===== config.mk =====
export PLATFORM = ihp-sg13g2
export DESIGN_NAME = frame_serializer_flat
export DESIGN_NICKNAME = d
export VERILOG_FILES = /design/src/rtl/frame_serializer_if.sv /design/src/rtl/frame_serializer.sv /design/src/flat_wrapper.sv
export SDC_FILE = /design/constraint.sdc
export NUM_CORES = 1
export LEC_CHECK = 0
export ABC_AREA = 1
export BUFFER_PORTS_ARGS = -buffer_cell sg13g2_buf_2
export CAP_MARGIN = 30
export CORE_ASPECT_RATIO = 1.5
export CORE_MARGIN = 30
export CORE_UTILIZATION = 58
export DETAILED_ROUTE_END_ITERATION = 16
export GPL_ROUTABILITY_DRIVEN = 0
export PLACE_DENSITY = 0.84
export SLEW_MARGIN = 25
export SYNTH_ARGS = -nofsm -noshare
export SYNTH_HDL_FRONTEND = slang
export SYNTH_SLANG_ARGS = --single-unit

===== constraint.sdc =====
create_clock -name clk -period 1.1 [get_ports clk]
set_input_delay 0.165 -clock clk [delete_from_list [all_inputs] [get_ports clk]]
set_output_delay 0.165 -clock clk [all_outputs]
set_load 0.01 [all_outputs]

===== src/rtl/frame_serializer_if.sv =====
// Beat stream from the frame serializer toward the UART transmitter.
// Valid/ready handshake; a beat moves when both are high at a rising edge.
interface frame_serializer_if #(
  parameter int WIDTH = 8
) ();
  logic [WIDTH-1:0] tx_data;
  logic             tx_valid;
  logic             tx_ready;

  modport master (
    output tx_data,
    output tx_valid,
    input  tx_ready
  );

  modport slave (
    input  tx_data,
    input  tx_valid,
    output tx_ready
  );
endinterface


===== src/rtl/frame_serializer.sv =====
// Snapshots the element array and streams it as one framed burst:
// header, SIZE elements, XOR checksum.
module frame_serializer #(
  parameter int               WIDTH  = 8,
  parameter int               SIZE   = 16,
  parameter logic [WIDTH-1:0] HEADER = WIDTH'(8'hA5)
) (
  input  logic                  clk,
  input  logic                  rst,
  input  logic                  start,
  input  logic [WIDTH*SIZE-1:0] data_in,
  frame_serializer_if.master    tx,
  output logic                  busy,
  output logic                  done
);

  localparam int IW = $clog2(SIZE);
  localparam logic [IW-1:0] LAST = IW'(SIZE - 1);

  typedef enum logic [1:0] {
    IDLE,
    SEND_HDR,
    SEND_DATA,
    SEND_CSUM
  } state_t;

  state_t           state_q;
  state_t           state_d;
  logic [IW-1:0]    idx_q;
  logic [IW-1:0]    idx_d;
  logic             done_q;
  logic             done_d;
  logic             load;
  logic             fire;
  logic             valid_c;
  logic [WIDTH-1:0] data_c;
  logic [WIDTH-1:0] csum_in;
  logic [WIDTH-1:0] csum_q;
  logic [WIDTH-1:0] snap_q [SIZE];

  // Checksum is folded at capture time so the tail beat is a plain register.
  always_comb begin
    csum_in = '0;
    for (int i = 0; i < SIZE; i++) begin
      csum_in = csum_in ^ data_in[i*WIDTH +: WIDTH];
    end
  end

  assign valid_c = (state_q != IDLE);
  assign fire    = valid_c & tx.tx_ready;

  always_comb begin
    state_d = state_q;
    idx_d   = idx_q;
    done_d  = 1'b0;
    load    = 1'b0;
    unique case (state_q)
      IDLE: begin
        if (start) begin
          load    = 1'b1;
          state_d = SEND_HDR;
        end
      end
      SEND_HDR: begin
        if (fire) begin
          state_d = SEND_DATA;
          idx_d   = '0;
        end
      end
      SEND_DATA: begin
        if (fire) begin
          if (idx_q == LAST) begin
            state_d = SEND_CSUM;
          end else begin
            idx_d = idx_q + IW'(1);
          end
        end
      end
      SEND_CSUM: begin
        if (fire) begin
          state_d = IDLE;
          idx_d   = '0;
          done_d  = 1'b1;
        end
      end
      default: begin
        state_d = IDLE;
        idx_d   = '0;
      end
    endcase
  end

  always_comb begin
    data_c = '0;
    unique case (1'b1)
      (state_q == SEND_HDR):  data_c = HEADER;
      (state_q == SEND_DATA): data_c = snap_q[idx_q];
      (state_q == SEND_CSUM): data_c = csum_q;
      default:                data_c = '0;
    endcase
  end

  always_ff @(posedge clk) begin
    if (rst) begin
      state_q <= IDLE;
      idx_q   <= '0;
      done_q  <= 1'b0;
      csum_q  <= '0;
      for (int i = 0; i < SIZE; i++) begin
        snap_q[i] <= '0;
      end
    end else begin
      state_q <= state_d;
      idx_q   <= idx_d;
      done_q  <= done_d;
      if (load) begin
        csum_q <= csum_in;
        for (int i = 0; i < SIZE; i++) begin
          snap_q[i] <= data_in[i*WIDTH +: WIDTH];
        end
      end
    end
  end

  assign tx.tx_valid = valid_c;
  assign tx.tx_data  = data_c;
  assign busy        = valid_c;
  assign done        = done_q;

endmodule


===== src/flat_wrapper.sv =====
// flat-port wrapper written by rule: the top's interface ports become plain ports
module frame_serializer_flat 
#(
  parameter int               WIDTH  = 8,
  parameter int               SIZE   = 16,
  parameter logic [WIDTH-1:0] HEADER = WIDTH'(8'hA5)
)
  (clk, rst, start, data_in, busy, done, tx_tx_data, tx_tx_valid, tx_tx_ready);
  frame_serializer_if #(.WIDTH(WIDTH)) tx_i ();
  input  logic clk;
  input  logic rst;
  input  logic start;
  input  logic [WIDTH*SIZE-1:0] data_in;
  output logic busy;
  output logic done;
  output wire logic [$bits(tx_i.tx_data)-1:0] tx_tx_data;
  output wire logic [$bits(tx_i.tx_valid)-1:0] tx_tx_valid;
  input wire logic [$bits(tx_i.tx_ready)-1:0] tx_tx_ready;
  assign tx_tx_data = tx_i.tx_data;
  assign tx_tx_valid = tx_i.tx_valid;
  assign tx_i.tx_ready = tx_tx_ready;
  frame_serializer #(.WIDTH(WIDTH), .SIZE(SIZE), .HEADER(HEADER)) u_core (.clk(clk), .rst(rst), .start(start), .data_in(data_in), .tx(tx_i), .busy(busy), .done(done));
endmodule

Yosys cells after proc, flatten, opt, wreduce, memory -nomap -nowiden
Memory sizes are Yosys's and may differ from the RTL's. A register that Yosys moved wholly into a read port is not among the register bits.
Cells that the tools add are included.
{"block": "op_classes", "n_addsub": 1, "n_mul": 0, "div": 0, "magnitude_cmp": 0, "n_eq_ne": 11, "n_shift": 0, "n_mux": 37, "bitwise": 33, "reduce_logical": 7}
{"operator": "8-bit 2-to-1 mux", "n": 16}
{"operator": "8-bit XOR", "n": 15}
{"operator": "8-bit one-hot mux with 3 select lines", "n": 1}
{"operator": "4-bit 2-to-1 mux", "n": 5}
{"operator": "1-bit bitwise OR", "n": 16}
{"operator": "2-bit 2-to-1 mux", "n": 5}
{"operator": "2-bit by 1-bit != test with 1-bit output (second input constant)", "n": 5}
{"operator": "1-bit 2-to-1 mux", "n": 8}
{"operator": "2-bit one-hot mux with 4 select lines", "n": 1}
{"operator": "4-bit one-hot mux with 2 select lines", "n": 1}
{"operator": "5-bit AND reduction", "n": 1}
{"operator": "4-bit by 1-bit adder with 4-bit output (second input constant)", "n": 1}
{"operator": "2-bit equality test (second input constant)", "n": 2}
{"operator": "4-bit equality test (second input constant)", "n": 1}
{"operator": "2-bit != test (second input constant)", "n": 2}
{"operator": "4-bit AND reduction", "n": 1}
{"operator": "2-bit nonzero test", "n": 2}
{"operator": "2-bit OR reduction", "n": 2}
{"operator": "2-bit by 1-bit equality test with 1-bit output (second input constant)", "n": 1}
{"operator": "2-bit logical NOT", "n": 1}
{"operator": "1-bit bitwise AND", "n": 1}
{"operator": "1-bit inverter", "n": 1}
{"block": "word_totals", "regBits": 15, "latchBits": 0, "mem_bits_rw": 128, "romBits": 0, "inputBits": 132, "output_inout_bits": 11, "memories": 1}
{"memory": "u_core.snap_q", "depth": 16, "word_bits": 8, "read_ports": 1, "rd_ports_with_merged_regs": 1, "write_ports": 16, "line": "frame_serializer.sv:39", "source": "logic [WIDTH-1:0] snap_q [SIZE];"}

Depth between registers and ports, before layout
Gate-level depths: netlist of the first run.
{"block": "logic_depth", "ltp_word": 15, "mapped_depth": 11}

Worst setup path after synthesis of the first run
Ideal clock, no wire load.
{"block": "synth_timing", "path_kind": "reg-to-output", "from": "register with a tool-made name", "to": "output port tx_tx_data[1]", "arrival_time_ps": 862, "path_slack_ps": 73, "stages_incl_launch_ff": 9, "n_path_buf": 3, "cell_sequence": "dfrbpq_1 > buf_4 > buf_4 > buf_2 > o21ai_1 > nand3_1 > a21o_1 > nand2_1 > o21ai_1"}
{"element": "end, declared", "line": "flat_wrapper.sv:16", "source": "output wire logic [$bits(tx_i.tx_data)-1:0] tx_tx_data;"}

==> results of run 1 <==
==> cell families (layout without fill, tap and decap cells) <==
kind of cell | Yosys count | in the layout | share of synthesized area, %
compound gates | 277 | 277 | 16.2
xor+xnor | 102 | 102 | 9.48
buf+inv | 222 | 585 | 11.3
flops | 147 | 147 | 46.1
other cells | 1 | 147 | 0.0465
simple gates | 330 | 330 | 16.9
==> flip-flops by register name, indices dropped and copies added (netlist names), named ones only <==
signal	count
u_core.done	1
u_core.csum_q	8
u_core.snap_q	128
u_core.state_q	2
u_core.idx_q	4
==> layout make-up <==
cell class	instances	area [um2]
Timing Repair Buffer	362	4840
Sequential cell	147	7210
Inverter	161	907
Multi-Input combinational cell	709	6860
Clock inverter	13	70.8
Tie cell	147	1070
Fill cell	795	4270
Clock buffer	49	1500
==> cells in the mapped netlist, drive strengths merged <==
cell / count / area [um2]
nor3: 8 / 94.3
buf: 61 / 869
a221oi: 1 / 14.5
nand2b: 22 / 200
nand3: 73 / 662
xor2: 20 / 290
o21ai: 195 / 1770
a21oi: 78 / 713
dfrbpq: 147 / 7200
nor2b: 2 / 21.8
tiehi: 1 / 7.26
nor2: 9 / 79.8
xnor2: 82 / 1190
a21o: 3 / 38.1
nand2: 216 / 1580
inv: 161 / 891
==> repair_timing <==
item,4_1_cts,5_1_grt
endpoints found under the setup margin,14,133
setup buffers,4,20
pin swaps,22,79
gates resized for setup,36,85
hold buffers,115,4
endpoints found under the hold margin,115,4
==> power groups by stage <==
stage / clock [mW] / combinational (mW) / sequential [mW]
final: 6.46 / 2.38 / 7.92
after global routing: 6.66 / 2.52 / 7.93
after CTS: 6.31 / 2.08 / 7.89
after detailed placement: 0 / 1.78 / 7.95
after global placement: 0 / 1.72 / 7.94
after floorplan: 0 / 1.17 / 7.90
==> worst paths after layout <==
| check | from | cells after the start | to | slack, ns |
|---|---|---|---|---|
| max | register | 10 | tx_tx_data[3] | -0.69 |
| min | data_in[4] | 3 | u_core.snap_q[0][4]$_SDFFCE_PN0P_ | 0.02 |
| max reg2reg | u_core.state_q[1]$_SDFFE_PP0P_ | 7 | register | -0.01 |
| min reg2reg | u_core.snap_q[13][0]$_SDFFCE_PP0P_ | 2 | u_core.snap_q[13][0]$_SDFFCE_PP0P_ | 0.31 |
==> critical path: stages, from the launching register on <==
cell	delay, ns
dfrbpq_2	0.21
buf_8	0.09
buf_16	0.08
buf_16	0.07
buf_1	0.08
o21ai_1	0.15
nand3_1	0.18
a21o_1	0.17
nand2_1	0.06
o21ai_1	0.06
buf_2	0.10
==> through the flow <==
stage / setup TNS, ns / worst slack [ns] / std cells
5_1_grt: -6.49 / -0.746 / 1588
6_report: -5.23 / -0.688 / 1588
3_5_place_dp: -1.18 / -0.221 / 1422
3_3_place_gp: -0.826 / -0.183 / 1422
4_1_cts: -3.95 / -0.518 / 1603
2_1_floorplan: 0 / 0.0731 / 1225
==> routing by layer <==
layer / global-route usage (%) / wire (um)
Metal2: 36.8 / 25900
Metal5: 0 / 165
Metal3: 16.5 / 18700
Metal4: 3.26 / 10300
==> reports/results.txt, run 1 <==
GR Util All Layers: 13.6%
full die area: 0.0506 mm2
vias: 10400
sequential area share after synthesis: 46.1%
Pins Over Slew Limit: 0
RSZ-0062 raised after global routing: yes
initial antenna violation count: 0
Final nets: 1709
final worst slack: -0.688 ns
synth warn: 1
largest net degree at the start of global routing: 17
Tap Count: 0
CTS Buffer Depth: 3
pwr/cell area: 746 mW/mm2
Ant. Diodes: 0
port bufs: 142
final period utilization: 163%
first-pass GRT wire length: 75.4 mm
CTS Buf Count: 49
core footprint: 0.0267 mm2
Crit Path Category: reg -> out
Max Cap Viol: 0
htree depth: 5
share of post-route cells with drive strength above 1: 19.3%
die height: 261 um
Leak Pwr: 513 nW
antenna viol nets, final: 0
Max Clock Skew: 0.0172 ns
Setup crit end kind: output port
Max IR drop VDD: 13200 uV
design area: 0.0225 mm2
Clock power frac: 38.6%
row cnt: 53
CTS Sinks: 147
CTS tree: done
cell area after synthesis: 0.0156 mm2
most common cell after layout, fill and taps aside: nand2_1
First-pass DRT Iterations: 5
hold slack: 0.0199 ns
register bit total from synthesis: 147
Max-slew headroom: 86.2%
Max Freq: 0.559 GHz
hold crit path type: in -> reg
combinational power share: 14.2%
Total Power: 16.8 mW
Post-Synthesis Cells: 1079
GRT overflow: 0
final wirelength: 55.0 mm
routed len/inst: 34.7 um
Sw Ratio: 21.6%
violated checks: fanout limit, setup timing
Die Span X: 194 um
DPL Wire Length: 31.3 mm
io pins: 143
CP startpoint kind: register
clock transition at the registers of the reported paths: 0.03 ns
number of global-route vias before repair: 9639
final-report hold violation count: 0
worst slew pin tran: 0.345 ns
Layout Utilization: 84.0%
arrival time at the worst endpoint: 1.62 ns
area grow syn2layout: 43.8%
net load switching power: 3.62 mW
Req. time, crit path: 0.94 ns
Clock Latency Late Sink: 0.38 ns
first-iteration detailed-routing DRC count: 1395
Pint: 13.1 mW
most frequent cells in the layout: 196 x nand2_1, 195 x o21ai_1, 165 x inv_1, 147 x tiehi, 141 x dfrbpq_1
CP Max Fanout: 6
final setup vio count: 14
status: finished, violations left
Starting Density: 58.4%
sequential share of power: 47.3%
Synth cell types: 26
placed standard-cell area: 0.0186 mm2
max-fanout violation count: 1
syn_area_per_cell: 14.5 um2
crit path time final: 1.79 ns
clock root buffer: buf_8
via/cell ratio: 6.56
DRC viols: 0
Power figures use the tool's default switching activity.
==> inputs of run 2 (changes only) <==
--- a/config.mk
+++ b/config.mk
@@ -13,7 +13,7 @@
 export CORE_UTILIZATION = 58
 export DETAILED_ROUTE_END_ITERATION = 16
 export GPL_ROUTABILITY_DRIVEN = 0
-export PLACE_DENSITY = 0.84
+export PLACE_DENSITY = 0.89
 export SLEW_MARGIN = 25
 export SYNTH_ARGS = -nofsm -noshare
 export SYNTH_HDL_FRONTEND = slang
==> reports/results.txt, run 2 (synthesis results as in run 1) <==
status: finished, violations left
violated checks: fanout limit, setup timing
port bufs: 142
CTS Sinks: 147
first-pass GRT wire length: 82.2 mm
arrival time at the worst endpoint: 1.77 ns
Max Cap Viol: 0
largest register by flop count: u_core.snap_q
clock transition at the registers of the reported paths: 0.04 ns
Crit Path Category: reg -> out
CTS tree: done
htree depth: 5
antenna viol nets, final: 0
Worst path most repeated cell: buf_8
Starting Density: 58.4%
core footprint: 0.0267 mm2
hold path cells: 3
row cnt: 53
CP Max Fanout: 8
die height: 261 um
Largest regs: u_core.snap_q x128, u_core.csum_q x8, u_core.idx_q x4
vias: 11700
clock root buffer: buf_8
Max-slew headroom: 86.1%
Metal4 Wirelength: 18.8 mm
first-iteration detailed-routing DRC count: 1848
First-pass DRT Iterations: 5
DRT Metal2 WL: 28.1 mm
final worst slack: -0.836 ns
Final nets: 1721
Leak Pwr: 496 nW
Max IR drop VDD: 11000 uV
GRT overflow: 0
final wirelength: 69.9 mm
Die Span X: 194 um
reg2reg start: u_core.idx_q[0]$_SDFFE_PP0P_
crit path time final: 1.94 ns
pwr/cell area: 745 mW/mm2
area grow syn2layout: 50.9%
design area: 0.0236 mm2
io pins: 143
via/cell ratio: 7.30
initial antenna violation count: 0
most frequent cells in the layout: 195 x o21ai_1, 165 x inv_1, 147 x tiehi, 141 x dfrbpq_1, 133 x buf_2
Max Freq: 0.517 GHz
worst slew pin tran: 0.348 ns
hold_sp: data_in[19]
cells on worst reg2reg path: 9
Clock Latency Late Sink: 0.38 ns
max-fanout violation count: 1
Total Power: 17.5 mW
Setup crit end kind: output port
final-report hold violation count: 0
share of post-route cells with drive strength above 1: 26.4%
Pins Over Slew Limit: 0
final period utilization: 176%
RSZ-0062 raised after global routing: yes
CP peak stage delay: 0.24 ns
max reg flops: 128
Ant. Diodes: 0
final setup vio count: 120
number of global-route vias before repair: 10000
Crit-path slowest cell: nand3_1
Max Clock Skew: 0.00981 ns
Req. time, crit path: 0.94 ns
placed standard-cell area: 0.0186 mm2
CTS Buffer Depth: 3
CP startpoint kind: register
Worst Hold Path EP: u_core.snap_q[2][3]$_SDFFCE_PN0P_
Tap Count: 0
flop2flop setup slack: -0.35 ns
DPL Wire Length: 32.6 mm
hold crit path type: in -> reg
CTS Buf Count: 49
largest net degree at the start of global routing: 17
Metal3 WL: 22.4 mm
Cell Chain, Critical Path: buf_8 -> buf_8 -> buf_16 -> buf_8 -> a21oi_2 -> o21ai_1 -> nand3_1 -> a21oi_2 -> nor3_2 -> nand2b_2 -> buf_2
R2R Path End: u_core.idx_q[2]$_SDFFE_PP0P_
full die area: 0.0506 mm2
most common cell after layout, fill and taps aside: o21ai_1
GR Util All Layers: 15.2%
DRC viols: 0
routed len/inst: 43.7 um
-- run 2: cell count changes in the layout (fill, tap and decap cells not counted), sizes merged --
cell and change:
dlygate4sd2 +5, buf +17, dlygate4sd3 -10
-- run 2: what timing repair did --
action,in CTS,in global routing
hold buffers,111,3
endpoints found under the setup margin,15,136
resized for setup,23,251
endpoints found under the hold margin,111,3
setup buffers,4,28
pin swaps,9,103
-- run 2: cell type report --
type,instances,area [um2]
tie,147,1070
sequential,147,7210
multi-input combinational,709,7220
fill,620,3170
clock buffer,49,1500
clock inverter,13,70.8
timing repair buffer,374,5580
inverter,161,914
-- run 2: through the flow --
stage | hold slack, ns | worst slack (ns) | std cells | setup TNS, ns | util, %
final | 0.00638 | -0.836 | 1600 | -12.39 | 88.2
after global routing | 0.00274 | -0.850 | 1600 | -14.99 | 88.2
after CTS | 0.000345 | -0.633 | 1604 | -4.63 | 82.8
after detailed placement | 0.290 | -0.258 | 1427 | -1.36 | 69.4
after global placement | 0.282 | -0.133 | 1426 | -0.905 | 69.4
after floorplan | 0.264 | 0.0731 | 1225 | 0 | -
-- run 2: critical path, delay by kind of cell, from the launching register on --
kind                   cells  cell delay (ns)
buffers and inverters      5             0.43
flip-flops                 1             0.23
AO/OA/AOI/OAI              3             0.29
AND/OR/NAND/NOR            3             0.42
-- run 2: worst max-delay path by stage --
stage	slack, ns	cells past startpoint	start	end
6_report	-0.84	11	register	tx_tx_data[2]
5_1_grt	-0.85	11	register	tx_tx_data[2]
4_1_cts	-0.63	11	register	tx_tx_data[0]
3_5_place_dp	-0.26	11	register	tx_tx_data[0]
3_3_place_gp	-0.13	10	register	tx_tx_data[6]
2_1_floorplan	0.07	8	register	tx_tx_data[1]
-- run 2: routing by layer --
metal	vias up	GRT usage [%]	share of wire, %
Metal5	-	0	0.89
Metal4	137	7.64	27
Metal3	1725	17.4	32
Metal2	5370	38.4	40
Metal1	4455	-	-
-- run 2: report_power, final --
| group | total [mW] | switching [mW] | internal [mW] |
|---|---|---|---|
| logic | 2.84 | 1.65 | 1.19 |
| clock network | 6.74 | 2.38 | 4.36 |
| registers | 7.96 | 0.195 | 7.77 |
